## src/rtl/spi_multiplier_param.sv

```systemverilog
// SPI-slave multiplier: receives {MODE, A, B} MSB first, multiplies with a
// sequential shift-add unit, then returns the 2*WIDTH-bit product on MISO.
module spi_multiplier_param #(
  parameter int WIDTH = 4
) (
  input  logic CLK,
  input  logic RST_N,
  input  logic CS,
  input  logic SCLK,
  input  logic MOSI,
  output logic MISO,
  output logic BUSY
);

  localparam int PW = 2 * WIDTH;
  localparam int FW = PW + 1;
  localparam int CW = $clog2(FW + 1);
  localparam logic [CW-1:0] LAST_RX   = CW'(PW);
  localparam logic [CW-1:0] LAST_STEP = CW'(PW - 1);

  typedef enum logic [2:0] {IDLE, RX, CALC, TX, DONE} state_t;

  state_t          state_q;
  logic [1:0]      cs_sync_q;
  logic [1:0]      mosi_sync_q;
  logic [2:0]      sclk_sync_q;
  logic [PW-1:0]   frame_q;
  logic [PW-1:0]   mcand_q;
  logic [PW-1:0]   mplier_q;
  logic [PW-1:0]   acc_q;
  logic [CW-1:0]   cnt_q;
  logic            miso_q;
  logic            busy_q;

  logic            cs_s;
  logic            mosi_s;
  logic            sclk_rise;
  logic            sclk_fall;
  logic [FW-1:0]   frame_full;
  logic [PW-1:0]   acc_d;

  function automatic logic [PW-1:0] extend(input logic [WIDTH-1:0] v, input logic sgn);
    return sgn ? {{WIDTH{v[WIDTH-1]}}, v} : {{WIDTH{1'b0}}, v};
  endfunction

  assign cs_s       = cs_sync_q[1];
  assign mosi_s     = mosi_sync_q[1];
  assign sclk_rise  = sclk_sync_q[1] & ~sclk_sync_q[2];
  assign sclk_fall  = ~sclk_sync_q[1] & sclk_sync_q[2];
  assign frame_full = {frame_q, mosi_s};
  assign acc_d      = mplier_q[0] ? acc_q + mcand_q : acc_q;
  assign MISO       = miso_q;
  assign BUSY       = busy_q;

  // Input synchronisers; the third SCLK flop gives edge history
  always_ff @(posedge CLK) begin
    if (!RST_N) begin
      cs_sync_q   <= '0;
      mosi_sync_q <= '0;
      sclk_sync_q <= '0;
    end else begin
      cs_sync_q   <= {cs_sync_q[0], CS};
      mosi_sync_q <= {mosi_sync_q[0], MOSI};
      sclk_sync_q <= {sclk_sync_q[1:0], SCLK};
    end
  end

  always_ff @(posedge CLK) begin
    if (!RST_N) begin
      state_q  <= IDLE;
      miso_q   <= 1'b0;
      busy_q   <= 1'b0;
      cnt_q    <= '0;
      frame_q  <= '0;
      mcand_q  <= '0;
      mplier_q <= '0;
      acc_q    <= '0;
    end else begin
      case (state_q)
        IDLE: begin
          miso_q  <= 1'b0;
          busy_q  <= 1'b0;
          cnt_q   <= '0;
          frame_q <= '0;
          if (cs_s) state_q <= RX;
        end
        RX: begin
          if (!cs_s) begin
            state_q <= IDLE;
            miso_q  <= 1'b0;
            busy_q  <= 1'b0;
          end else if (sclk_rise) begin
            frame_q <= frame_full[PW-1:0];
            if (cnt_q == LAST_RX) begin
              mcand_q  <= extend(frame_full[PW-1:WIDTH], frame_full[PW]);
              mplier_q <= extend(frame_full[WIDTH-1:0], frame_full[PW]);
              acc_q    <= '0;
              cnt_q    <= '0;
              busy_q   <= 1'b1;
              state_q  <= CALC;
            end else begin
              cnt_q <= cnt_q + CW'(1);
            end
          end
        end
        CALC: begin
          if (!cs_s) begin
            state_q <= IDLE;
            miso_q  <= 1'b0;
            busy_q  <= 1'b0;
          end else begin
            acc_q    <= acc_d;
            mcand_q  <= mcand_q << 1;
            mplier_q <= mplier_q >> 1;
            if (cnt_q == LAST_STEP) begin
              // Low 2W bits of the extended product are exact in both modes
              miso_q  <= acc_d[PW-1];
              busy_q  <= 1'b0;
              cnt_q   <= '0;
              state_q <= TX;
            end else begin
              cnt_q <= cnt_q + CW'(1);
            end
          end
        end
        TX: begin
          if (!cs_s) begin
            state_q <= IDLE;
            miso_q  <= 1'b0;
            busy_q  <= 1'b0;
          end else if (sclk_fall) begin
            if (cnt_q == LAST_STEP) begin
              miso_q  <= 1'b0;
              state_q <= DONE;
            end else begin
              acc_q  <= acc_q << 1;
              miso_q <= acc_q[PW-2];
              cnt_q  <= cnt_q + CW'(1);
            end
          end
        end
        DONE: begin
          miso_q <= 1'b0;
          busy_q <= 1'b0;
          if (!cs_s) state_q <= IDLE;
        end
        default: state_q <= IDLE;
      endcase
    end
  end

endmodule
```

## config.mk

```make
export PLATFORM = ihp-sg13g2
export DESIGN_NAME = spi_multiplier_param
export DESIGN_NICKNAME = d
export VERILOG_FILES = /design/src/rtl/spi_multiplier_param.sv
export SDC_FILE = /design/constraint.sdc
export NUM_CORES = 1
export LEC_CHECK = 0
export ABC_AREA = 1
export BUFFER_PORTS_ARGS = -buffer_cell sg13g2_buf_2
export CAP_MARGIN = 20
export CORE_MARGIN = 17
export CORE_UTILIZATION = 55
export DETAILED_ROUTE_END_ITERATION = 12
export PLACE_DENSITY = 0.79
export REMOVE_ABC_BUFFERS = 1
export SYNTH_ARGS = -nofsm -noshare
export SYNTH_HDL_FRONTEND = slang
export SYNTH_SLANG_ARGS = --single-unit
```

## constraint.sdc

```tcl
create_clock -name CLK -period 1.35 [get_ports CLK]
set_input_delay 0.2025 -clock CLK [delete_from_list [all_inputs] [get_ports CLK]]
set_output_delay 0.2025 -clock CLK [all_outputs]
set_load 0.005 [all_outputs]
```

# Word level (Yosys, flattened, before mapping)

Cells that the tools add are included.

Register bits after elaboration: 48

Eq/ne operators: 23
Mux-type cells: 57
Bitwise operators: 4
Reduce and logical (&&, ||, !) cells: 15
$add $sub $neg: 2

Operators with widths:

| operator                                             | count |
|---|---|
| two-way mux 8 bit                                    | 20 |
| case mux 8 bit (2 select lines)                      | 3 |
| two-way mux 4 bit                                    | 8 |
| two-way mux 3 bit                                    | 10 |
| inequality test 2 bit (second input constant)        | 12 |
| case mux 8 bit (3 select lines)                      | 1 |
| case mux 4 bit (4 select lines)                      | 1 |
| inequality test 3 bit (second input constant)        | 5 |
| case mux 3 bit (5 select lines)                      | 1 |
| AND reduction 7 bit                                  | 2 |
| two-way mux 1 bit                                    | 11 |
| AND reduction 5 bit                                  | 2 |
| AND reduction 9 bit                                  | 1 |
| adder 8 bit                                          | 1 |
| case mux 1 bit (4 select lines)                      | 2 |
| AND reduction 8 bit                                  | 1 |
| nonzero test 4 bit                                   | 2 |
| equality test 3 x 2 -> 1 bit (second input constant) | 2 |
| adder 4 x 1 -> 4 bit (second input constant)         | 1 |
| equality test 4 x 3 -> 1 bit (second input constant) | 1 |
| equality test 4 bit (second input constant)          | 1 |
| AND reduction 4 bit                                  | 1 |
| nonzero test 2 bit                                   | 2 |
| equality test 3 x 1 -> 1 bit (second input constant) | 1 |
| 7 further kinds                                      | 9 |

# Depth between registers and ports, before layout

Gate-level depths: netlist of run 1.

Depth after elaboration: 5
Depth in mapped cells: 19
Depth with buffers taken out: 19

# Worst setup path before layout of run 1

OpenSTA, ideal clock, no wires.

Path kind: reg2reg
Start: register mcand_q[0]
End: register miso_q (netlist: MISO)
Stages on the path, launching flop included: 19
Arrival: 1,230 ps
Path slack: -5 ps
Buffers on the path: 0
Cell sequence: dfrbpq_1 nand2_2 o21ai_1 nand2_2 nand2_2 nand2_2 nand2_2 nand2_2 nand2_2 nand2_2 nand2_2 nand2_2 nand3_1 nand3_1 nand2_1 nand3_1 nand2_1 nand2_2 a21oi_2

Longest elaborated chain between the ends: 5

Ends and longest elaborated chain:

| item                            | line | text |
|---|---|---|
| from (decl)                     | 28   | `logic [PW-1:0] mcand_q;` |
| from (signal assigned)          | 95   | `mcand_q <= extend(frame_full[PW-1:WIDTH], frame_full[PW]);` |
| from (signal assigned)          | 113  | `mcand_q <= mcand_q << 1;` |
| adder 8 bit                     | 51   | `assign acc_d = mplier_q[0] ? acc_q + mcand_q : acc_q;` |
| two-way mux 8 bit               | 51   |  |
| two-way mux 1 bit               | 115  | `if (cnt_q == LAST_STEP) begin` |
| two-way mux 1 bit               | 107  | `if (!cs_s) begin` |
| case mux 1 bit (4 select lines) | 79   | `case (state_q)` |
| to (signal assigned)            | 117  | `miso_q <= acc_d[PW-1];` |
| to (signal assigned)            | 137  | `miso_q <= acc_q[PW-2];` |
| to (decl)                       | 32   | `logic miso_q;` |

Every way passes these cells. The select of a mux whose other input is x is not followed.
A chain may end at the register's enable or synchronous reset.

# Worst setup path in the final report of run 1

Same ends and word-level chain as after synthesis.

==> Implementation_results.wiki, run 1 <==
{| class="wikitable"
! Metric !! Value
|-
| Run status || finished with violations
|-
| Violations in the final reports || setup timing
|-
| Power per unit of standard cell area || 824 mW/mm^2
|-
| Dpl hpwl || 5760 um
|-
| Yosys reg bits || 48
|-
| Area of the core region || 0.00801 mm^2
|-
| Max Slew Vio Count || 0
|-
| Top cell family by delay on the critical path || simple AND/OR/NAND/NOR gates
|-
| Max-slew headroom at the worst pin || 89.1%
|-
| Switching fraction of total power || 30.2%
|-
| DRC || 0
|-
| WL/cell || 18.1 um
|-
| Fraction of final layout cells with drive strength greater than 1 || 13.1%
|-
| Global placer's final weighted congestion || 0.456
|-
| Final hold viol count || 0
|-
| Crit path DAT || approximately 1.5 ns
|-
| Final setup fails || 4
|-
| Most used cell along the critical path || nand2_2
|-
| Number of buffer and inverter stages on the critical path || 0
|-
| Setup repair after global routing missed its margin || true
|-
| I/O pin total || 7
|-
| Cell chain of the critical path || nand2_2, o21ai_1, nand2_2, nand2_2, nand2_2, nand2_2, nand2_2, nand2_2, nand2_2, nand2_2, nand2_2, nand3_1, nand3_1, nand2_1, nand3_1, nand2_1, nand2_2, a21oi_2
|-
| Startpoint-to-endpoint class of the critical path || reg -> reg
|-
| TritonCTS Sinks || 48
|-
| Number of distinct library cell variants in the gate-level netlist after synthesis || 29
|-
| Syn-to-layout area delta || 21.8%
|-
| Register clock-pin slew on the reported worst setup and hold paths || 0.05 ns
|-
| Global route hottest layer || Metal2
|-
| Hold path depth || 3
|-
| Worst hold-check path type || in -> reg
|-
| Detailed-router iteration count before antenna repair || 5
|-
| Buffer type at the clock tree root || buf_4
|-
| Clock tree from TritonCTS || done
|-
| H-Tree Depth || 3
|-
| Number of nets in the final layout || 449
|-
| Register-to-Register Setup Slack || -0.08 ns
|-
| Quantity of I/O buffers inserted on ports || 6
|-
| Fmax || 699 MHz
|-
| Overall global routing resource usage || roughly 7.0%
|-
| Comb power frac || approximately 33%
|-
| Metal2 usage in global routing || 18.7%
|-
| Post-Syn Instances || about 320
|-
| Clock group share of total power || 11.6%
|-
| Type of destination of the critical path || flip-flop
|-
| Number of filler cells placed in the layout || 389
|-
| Number of antenna violations at the first check in global routing || 0
|-
| Vias in the first global route || 2312
|-
| Start point of the worst min-delay path || SCLK
|-
| Starting utilization of the core area || 58.7%
|-
| Stages on the worst setup path || 18
|-
| Hold worst-path end || sclk_sync_q[0]
|-
| Final routed wirelength across all metal layers || 7980 um
|-
| Reg-to-reg critical path endpoint || MISO
|-
| Share of the clock period used by the worst path after layout || 106%
|-
| Peak per-stage delay on the critical path || approximately 0.20 ns
|-
| Synthesized cell area || 0.00470 mm^2
|-
| Post-synthesis sequential area ratio || 50.0%
|-
| Worst r2r src || mcand_q[0]
|-
| Required time at the worst-slack endpoint || 1.45 ns
|-
| Element type at the critical path start || flip-flop
|-
| Total global routing overflow || 0
|-
| Share of total power in sequential cells || 55.7%
|-
| Via-per-instance ratio || 5.48
|-
| Number of max-fanout violations in the final report || 0
|-
| Total of warnings raised by yosys || 1
|-
| Vias post-DR || roughly 2400
|-
| Taps Inserted || 0
|-
| Maxcap violations || 0
|-
| Worst-case reg-to-reg path depth || 18
|-
| Antenna Cells || 0
|-
| Floorplan die area || ~0.016 mm^2
|-
| Pin slew with the least headroom to its limit || 0.274 ns
|-
| TritonCTS buffer count || 9
|-
| Total internal power || 3.30 mW
|-
| Initial DRC Count || 194
|-
| Worst-skew pair later-pin latency || 0.23 ns
|-
| Clock Skew || 0.00839 ns
|-
| Wire length of the first global-routing pass || 12900 um
|-
| Hold Buf Count CTS || 0
|-
| Antenna Violating Nets Remaining || 0
|-
| Metal3 usage || 10.3%
|-
| Multi-input logic area || 0.00208 mm^2
|-
| Syn avg cell area || 14.7 um^2
|-
| Post-route worst hold slack || ~0.12 ns
|-
| Switching power || 1.43 mW
|-
| Setup WS post-layout || -0.0808 ns
|-
| Longest Clk Path Bufs || 2
|-
| Largest fanout on the critical path || 3
|-
| Chip height || 126 um
|-
| Metal4 global-route usage || 0%
|-
| Leak || 168 nW
|-
| Worst ir drop on vdd || 15.7 mV
|-
| Row count || 23
|-
| Register cell area after layout || 0.00237 mm^2
|-
| Pin count of the biggest net entering global routing || 9
|-
| Share of the core filled with cells || 71.5%
|-
| Critical Path Slowest Stage Cell || dfrbpq_2
|-
| Fin crit period || 1.43 ns
|-
| Die extent in x || roughly 130 um
|}
power groups by stage:
stage | clock network [mW] | registers (mW) | logic (mW)
global route | 0.618 | 2.67 | 1.74
floorplan | 0 | 2.61 | 0.947
detailed placement | 0 | 2.64 | 1.40
CTS | 0.565 | 2.62 | 1.42
finish | 0.546 | 2.63 | 1.55
global placement | 0 | 2.63 | 1.34
state kept, by name, indices dropped and copies added (netlist names):
signal	cells
acc_q	8
frame_q	8
mcand_q	8
mplier_q	8
cnt_q	4
sclk_sync_q	3
state_q	3
cs_sync_q	2
mosi_sync_q	2
BUSY	1
MISO	1
routing by layer:
layer   part of all wire (%)  wire length (um)
Metal5                  0.33                26
Metal2                    56              4470
Metal3                    40              3180
Metal4                   3.8               304
worst max-delay path by stage:
stage | startpoint | to | slack [ns]
2_1_floorplan | state_q[1] | mcand_q[1] | -0.21
3_3_place_gp | mcand_q[0] | MISO | 0.003
3_5_place_dp | acc_q[1] | MISO | -0.08
4_1_cts | mcand_q[0] | MISO | -0.04
5_1_grt | mcand_q[0] | MISO | -0.22
6_report | mcand_q[0] | MISO | -0.08
worst min-delay path, delay by kind of cell:
kind	cells	cell delay [ns]
buffers and inverters	2	0.08
and+or+nand+nor	1	0.03
logic make-up after synthesis:
family	count (synthesis)	synth area share, %
simple gates	119	21.6
xor+xnor	7	2.16
other cells	1	0.154
buf+inv	44	6.21
compound gates	100	19.9
flops	48	50.0
what timing repair did:
action                     in CTS  in global routing
setup buffers                   7                 17
setup endpoints to repair       2                 29
gates cloned                    0                  0
pin swaps                       4                  9
gates resized for setup         3                 19
Yosys cell counts:
cell type	n	area, um^2
a21o_1	1	12.7
a21oi_1	55	499
a21oi_2	2	29.0
a221oi_1	1	14.5
a22oi_1	5	54.2
and2_1	1	9.07
buf_1	7	50.8
buf_2	1	9.07
buf_8	1	23.6
dfrbpq_1	48	2350
dlygate4sd2_1	1	14.5
inv_1	31	169
inv_2	2	14.5
inv_4	1	10.9
nand2_1	32	232
nand2_2	13	142
nand2b_1	6	54.4
nand3_1	8	72.6
nand3b_1	2	25.4
nand4_1	2	21.8
nor2_1	26	189
nor2_2	3	32.7
nor2b_1	9	81.6
nor3_1	16	145
o21ai_1	36	327
or2_2	1	10.9
tiehi	1	7.26
xnor2_1	2	29.0
xor2_1	5	72.6
cells in the final DEF, fill, tap and decap left out, types with 5 or more instances in the layout:
cell	instances
a21oi_1	54
a22oi_1	5
buf_1	65
buf_2	10
buf_4	10
dfrbpq_1	40
dfrbpq_2	8
inv_1	29
nand2_1	32
nand2_2	13
nand2b_1	6
nand3_1	8
nor2_1	23
nor2_2	6
nor2b_1	9
nor3_1	15
o21ai_1	36
tiehi	48
xor2_1	5
metrics by stage:
step	TNS, ns	cell area, um^2	worst slack [ns]	power, mW	instances
after global placement	0	5370	0.00346	3.98	411
after detailed placement	-0.0759	5370	-0.0759	4.04	411
final	-0.167	5730	-0.0808	4.72	442
after CTS	-0.0422	5550	-0.0422	4.60	427
after floorplan	-3.63	4950	-0.210	3.55	356
after global routing	-1.46	5730	-0.221	5.03	442
final cells by class:
type / instances / share of cell area (%)
clock buffers: 9 / 2.28
repair buffers: 77 / 10.5
inverters: 34 / 3.58
flip-flops and latches: 48 / 41.3
tie cells: 48 / 6.08
multi-input cells: 226 / 36.3
Power figures use the tool's default switching activity.
==> run 2, diff against run 1 <==
- REMOVE_ABC_BUFFERS: 1 -> not set
==> run 2 against run 1 <==
Net effect:
- the run still ends with setup timing unresolved
- clock-buffer cell count unchanged
- first-iteration DRC count down 44%
- sequential power about the same
- core utilization down 1.0 points
- sequential cell count unchanged
- critical path depth unchanged
- maximum frequency up 1.6%
- register-to-register slack better by 0.02 ns
- critical endpoint unchanged
- largest power group unchanged
==> Implementation_results.wiki, run 2 (synthesis results as in run 1) <==
{| class="wikitable"
! Metric !! Value
|-
| DRC || 0
|-
| Starting utilization of the core area || 58.7%
|-
| Hold Buf Count CTS || 0
|-
| Required time at the worst-slack endpoint || 1.46 ns
|-
| Number of antenna violations at the first check in global routing || 0
|-
| Wire length of the first global-routing pass || between 10000 and 15000 um
|-
| Dpl hpwl || 5700 um
|-
| Chip height || 126 um
|-
| Fraction of final layout cells with drive strength greater than 1 || between 10% and 20%
|-
| Global placer's final weighted congestion || 0.468
|-
| Max Slew Vio Count || 0
|-
| Maxcap violations || 0
|-
| Taps Inserted || 0
|-
| Syn-to-layout area delta || 20.0%
|-
| Metal2 usage in global routing || around 19%
|-
| Number of max-fanout violations in the final report || 0
|-
| Area of the core region || roughly 0.008 mm^2
|-
| Antenna Cells || 0
|-
| Element type at the critical path start || flip-flop
|-
| H-Tree Depth || 3
|-
| Most used cell along the critical path || nand2_2
|-
| Cell chain of the critical path || nor2_2, o21ai_1, nand2_2, nand2_2, nand2_2, nand2_2, nand2_2, nand2_2, nand2_2, nand2_2, nand2_2, nand3_1, nand3_1, nand2_1, nand3_1, nand2_1, nand2_2, a21oi_2
|-
| Final routed wirelength across all metal layers || 7720 um
|-
| Type of destination of the critical path || flip-flop
|-
| Summed negative setup slack over all endpoints || -0.123 ns
|-
| Power per unit of standard cell area || 827 mW/mm^2
|-
| TritonCTS buffer count || 9
|-
| Number of filler cells placed in the layout || about 420
|-
| Vias post-DR || 2334
|-
| Fmax || 710 MHz
|-
| Share of the clock period used by the worst path after layout || 104%
|-
| Global route hottest layer || Metal2
|-
| Vias in the first global route || 2267
|-
| Clock Skew || 0.00547 ns
|-
| Critical Path Slowest Stage Cell || dfrbpq_2
|-
| Worst-skew pair later-pin latency || 0.23 ns
|-
| Buffer type at the clock tree root || buf_4
|-
| Leak || 169 nW
|-
| Antenna Violating Nets Remaining || 0
|-
| Final setup fails || 5
|-
| Overall global routing resource usage || under 10%
|-
| Startpoint-to-endpoint class of the critical path || reg -> reg
|-
| Metal3 usage || 10.6%
|-
| I/O pin total || 7
|-
| Worst setup timing slack at the placement stage || -0.0984 ns
|-
| Pin slew with the least headroom to its limit || 0.212 ns
|-
| WL/cell || 17.9 um
|-
| Run status || finished with violations
|-
| TritonCTS Sinks || 48
|-
| Most used cells in the layout excluding fill and tap cells || a21oi_1, buf_1, tiehi, dfrbpq_1, o21ai_1
|-
| Quantity of I/O buffers inserted on ports || 6
|-
| Die extent in x || 126 um
|-
| Largest fanout on the critical path || 3
|-
| Violations in the final reports || setup timing
|-
| Worst ir drop on vdd || 7.97 mV
|-
| Metal4 global-route usage || 0.148%
|-
| Setup WS post-layout || -0.0578 ns
|-
| Via-per-instance ratio || 5.40
|-
| Floorplan die area || 0.0160 mm^2
|-
| Total global routing overflow || 0
|-
| Longest Clk Path Bufs || 2
|-
| Register clock-pin slew on the reported worst setup and hold paths || 0.05 ns
|-
| Number of nets in the final layout || 439
|-
| Setup repair after global routing missed its margin || true
|-
| Initial DRC Count || 109
|-
| Max-slew headroom at the worst pin || 91.6%
|-
| Worst hold-check path type || in -> reg
|-
| Crit path DAT || 1.52 ns
|-
| Post-route worst hold slack || 0.117 ns
|-
| Peak per-stage delay on the critical path || 0.20 ns
|-
| Detailed-router iteration count before antenna repair || 4
|-
| Row count || 23
|-
| Pin count of the biggest net entering global routing || 9
|-
| Clock tree from TritonCTS || done
|-
| Fin crit period || 1.41 ns
|-
| Final hold viol count || 0
|}
## run 2: cell count changes in the layout (fill, tap and decap cells not counted), sizes merged
| cell | delta |
|---|---|
| buf | -10 |
## run 2: worst paths after layout
check / start / endpoint / slack, ns / cells past startpoint
worst max register to register: mcand_q[1] / MISO / -0.06 / 18
worst max-delay path: mcand_q[1] / MISO / -0.06 / 18
worst min register to register: cs_sync_q[0] / cs_sync_q[1] / 0.26 / 2
worst min-delay path: MOSI / mosi_sync_q[0] / 0.12 / 3
## run 2: final cells by class
cell class                      instances  area (um^2)  area share, %
Inverter                               34          201           3.57
Sequential cell                        48         2360           41.9
Clock buffer                            9          131           2.31
Timing Repair Buffer                   67          515           9.13
Multi-Input combinational cell        226         2080           36.9
Tie cell                               48          348           6.17
## run 2: metrics by stage
stage	instance area [um^2]	cells	power, mW	utilization, %
after floorplan	5050	366	3.61	-
after global placement	5320	405	3.96	66.4
after detailed placement	5320	405	4.01	66.4
after CTS	5520	423	4.57	68.9
after global routing	5640	432	4.97	70.4
final	5640	432	4.67	70.4
## run 2: worst max-delay path: cells and delay by family, from the launching register on
kind	cells	cell delay (ns)
AND/OR/NAND/NOR	16	0.88
AO/OA/AOI/OAI	2	0.21
flip-flops	1	0.20
## run 2: power breakdown
| part | internal (mW) | switching [mW] |
|---|---|---|
| registers | 2.44 | 0.184 |
| logic | 0.577 | 0.927 |
| clock network | 0.245 | 0.293 |
## run 2: metal layers
| metal | wire (um) | vias up |
|---|---|---|
| Metal5 | 22 | - |
| Metal3 | 3210 | 61 |
| Metal4 | 369 | 4 |
| Metal2 | 4120 | 989 |
| Metal1 | - | 1280 |
## run 2: repair_timing
action | in CTS | in global routing
gates resized for setup | 2 | 19
setup endpoints to repair | 2 | 31
setup buffers | 9 | 9
pin swaps | 6 | 5
==> run 3, diff against run 2 <==
- GPL_TIMING_DRIVEN: not set -> 0
- PLACE_DENSITY: 0.79 -> 0.86
==> run 3 against run 2 <==
Net effect:
- the run still ends with setup timing unresolved
- via count is 30% higher
- sequential share of layout area is 4.0 points lower
- first-iteration DRC count grew to 2.5 times the previous value
- global-route usage is 2.9 points higher
- register-to-register slack worse by 0.27 ns
==> Implementation_results.wiki, run 3 (synthesis results as in run 1) <==
{| class="wikitable"
! Metric !! Value
|-
| Worst r2r src || acc_q[1]
|-
| Number of nets in the final layout || 475
|-
| Largest fanout on the critical path || 4
|-
| Number of max-fanout violations in the final report || 0
|-
| WL/cell || 26.1 um
|-
| Critical Path Slowest Stage Cell || dfrbpq_2
|-
| Power consumption || 5.56 mW
|-
| Die extent in x || about 130 um
|-
| Clock Skew || 0.00863 ns
|-
| Final setup fails || 25
|-
| Syn-to-layout area delta || 33.2%
|-
| Max Slew Vio Count || 0
|-
| Detailed-router iteration count before antenna repair || 5
|-
| Longest Clk Path Bufs || 2
|-
| Crit path DAT || around 1.8 ns
|-
| Setup repair after global routing missed its margin || true
|-
| Share of the clock period used by the worst path after layout || 125%
|-
| Via-per-instance ratio || around 6.5
|-
| Top cell family by delay on the critical path || simple AND/OR/NAND/NOR gates
|-
| Clock tree from TritonCTS || done
|-
| Number of buffer and inverter stages on the critical path || 0
|-
| Chip height || 126 um
|-
| Taps Inserted || 0
|-
| Post-place instance area || between 0.005 and 0.006 mm^2
|-
| Maxcap violations || 0
|-
| Overall global routing resource usage || 9.98%
|-
| Share of the core filled with cells || between 70% and 80%
|-
| Most used cells in the layout excluding fill and tap cells || buf_1, tiehi, a21oi_1, dfrbpq_1, o21ai_1
|-
| Number of antenna violations at the first check in global routing || 0
|-
| Filler-free cell count of the finished design || 468
|-
| Fraction of final layout cells with drive strength greater than 1 || around a fifth
|-
| Type of destination of the critical path || flip-flop
|-
| DRC || 0
|-
| Worst setup timing slack at the placement stage || -0.469 ns
|-
| Initial DRC Count || 276
|-
| TritonCTS buffer count || 9
|-
| Reg-to-reg critical path endpoint || MISO
|-
| Worst-case reg-to-reg path depth || 17
|-
| Hold path depth || 3
|-
| H-Tree Depth || 3
|-
| Cell chain of the critical path || nor2_2, o21ai_1, nand2_2, nand2_2, nand2_2, nand2_2, nand2_2, nand2_2, nand2_2, nand2_2, nand2_2, nand3_1, nand4_1, nand3_1, nand2_1, nand2_2, a21oi_2
|-
| Worst ir drop on vdd || roughly 7.3 mV
|-
| Setup WS post-layout || -0.331 ns
|-
| Element type at the critical path start || flip-flop
|-
| Antenna Cells || 0
|-
| Startpoint-to-endpoint class of the critical path || reg -> reg
|-
| Total global routing overflow || 0
|-
| Required time at the worst-slack endpoint || 1.46 ns
|-
| Vias post-DR || 3029
|-
| Starting utilization of the core area || between 50% and 60%
|-
| Start point of the worst min-delay path || MOSI
|-
| Fmax || 595 MHz
|-
| Power per unit of standard cell area || 887 mW/mm^2
|-
| Most used cell along the critical path || nand2_2
|-
| Peak per-stage delay on the critical path || 0.22 ns
|-
| Number of filler cells placed in the layout || 307
|-
| Global placer's final weighted congestion || approximately 0.45
|-
| Fin crit period || 1.68 ns
|-
| Final hold viol count || 0
|-
| Most common cell after layout, fill and taps aside || buf_1
|-
| Max-slew headroom at the worst pin || 89.5%
|-
| Register clock-pin slew on the reported worst setup and hold paths || 0.05 ns
|-
| Leak || 157 nW
|-
| Run status || finished with violations
|-
| I/O pin total || 7
|-
| Buffer type at the clock tree root || buf_4
|-
| Non-Filler Cell Area, Final || 0.00627 mm^2
|-
| Violations in the final reports || setup timing
|-
| Worst-skew pair later-pin latency || 0.24 ns
|-
| Antenna Violating Nets Remaining || 0
|-
| Quantity of I/O buffers inserted on ports || 5
|-
| Row count || 23
|-
| Dpl hpwl || 6020 um
|-
| Floorplan die area || 0.0160 mm^2
|-
| Post-route worst hold slack || 0.115 ns
|-
| Multi-input logic area || 0.00219 mm^2
|-
| Final routed wirelength across all metal layers || 12200 um
|-
| Register cell area after layout || 0.00237 mm^2
|-
| Worst hold-check path type || in -> reg
|-
| Stages on the worst setup path || 17
|-
| TritonCTS Sinks || 48
|-
| Wire length of the first global-routing pass || 17600 um
|-
| Summed negative setup slack over all endpoints || -4.69 ns
|-
| Area of the core region || 0.00801 mm^2
|-
| Cell count after placement || about 380
|-
| Vias in the first global route || 2747
|-
| Pin slew with the least headroom to its limit || 0.264 ns
|-
| Pin count of the biggest net entering global routing || 9
|-
| Hold worst-path end || mosi_sync_q[0]
|-
| Register-to-Register Setup Slack || -0.33 ns
|}
## run 3: layout make-up
cell class / count / share of cell area, %
Multi-Input combinational cell: 226 / 35.0
Timing Repair Buffer: 94 / 13.9
Sequential cell: 48 / 37.9
Clock buffer: 9 / 2.08
Inverter: 34 / 3.56
Tie cell: 48 / 5.56
Buffer: 9 / 2.03
## run 3: metal layers
metal	part of all wire [%]	wire length (um)	vias up	global-route usage (%)
Metal4	16	1990	8	2.01
Metal2	47	5750	1362	27.4
Metal5	0.29	35	-	0
Metal1	-	-	1359	-
Metal3	36	4450	300	12.6
## run 3: worst max-delay path by stage
stage	start	endpoint	slack, ns
after floorplan	mcand_q[0]	MISO	0.002
after global placement	state_q[1]	acc_q[0]	-0.23
after detailed placement	state_q[2]	mplier_q[7]	-0.47
after CTS	state_q[2]	acc_q[2]	-0.11
after global routing	acc_q[1]	MISO	-0.42
final	acc_q[1]	MISO	-0.33
## run 3: where the power goes
part,total [mW],internal [mW],switching (mW)
clock,0.576,0.246,0.330
sequential,2.70,2.45,0.246
combinational,2.29,1.01,1.27
total,5.56,3.71,1.85
## run 3: worst min-delay path, stage by stage
cell,delay [ns]
buf_2,0.06
nand2_1,0.03
inv_1,0.02
## run 3: repair_timing
item | in CTS | in global routing
pin swaps | 17 | 17
resized for setup | 47 | 37
setup buffers | 70 | 19
hold buffers | 0 | 0
gates cloned | 0 | 0
setup endpoints to repair | 37 | 40
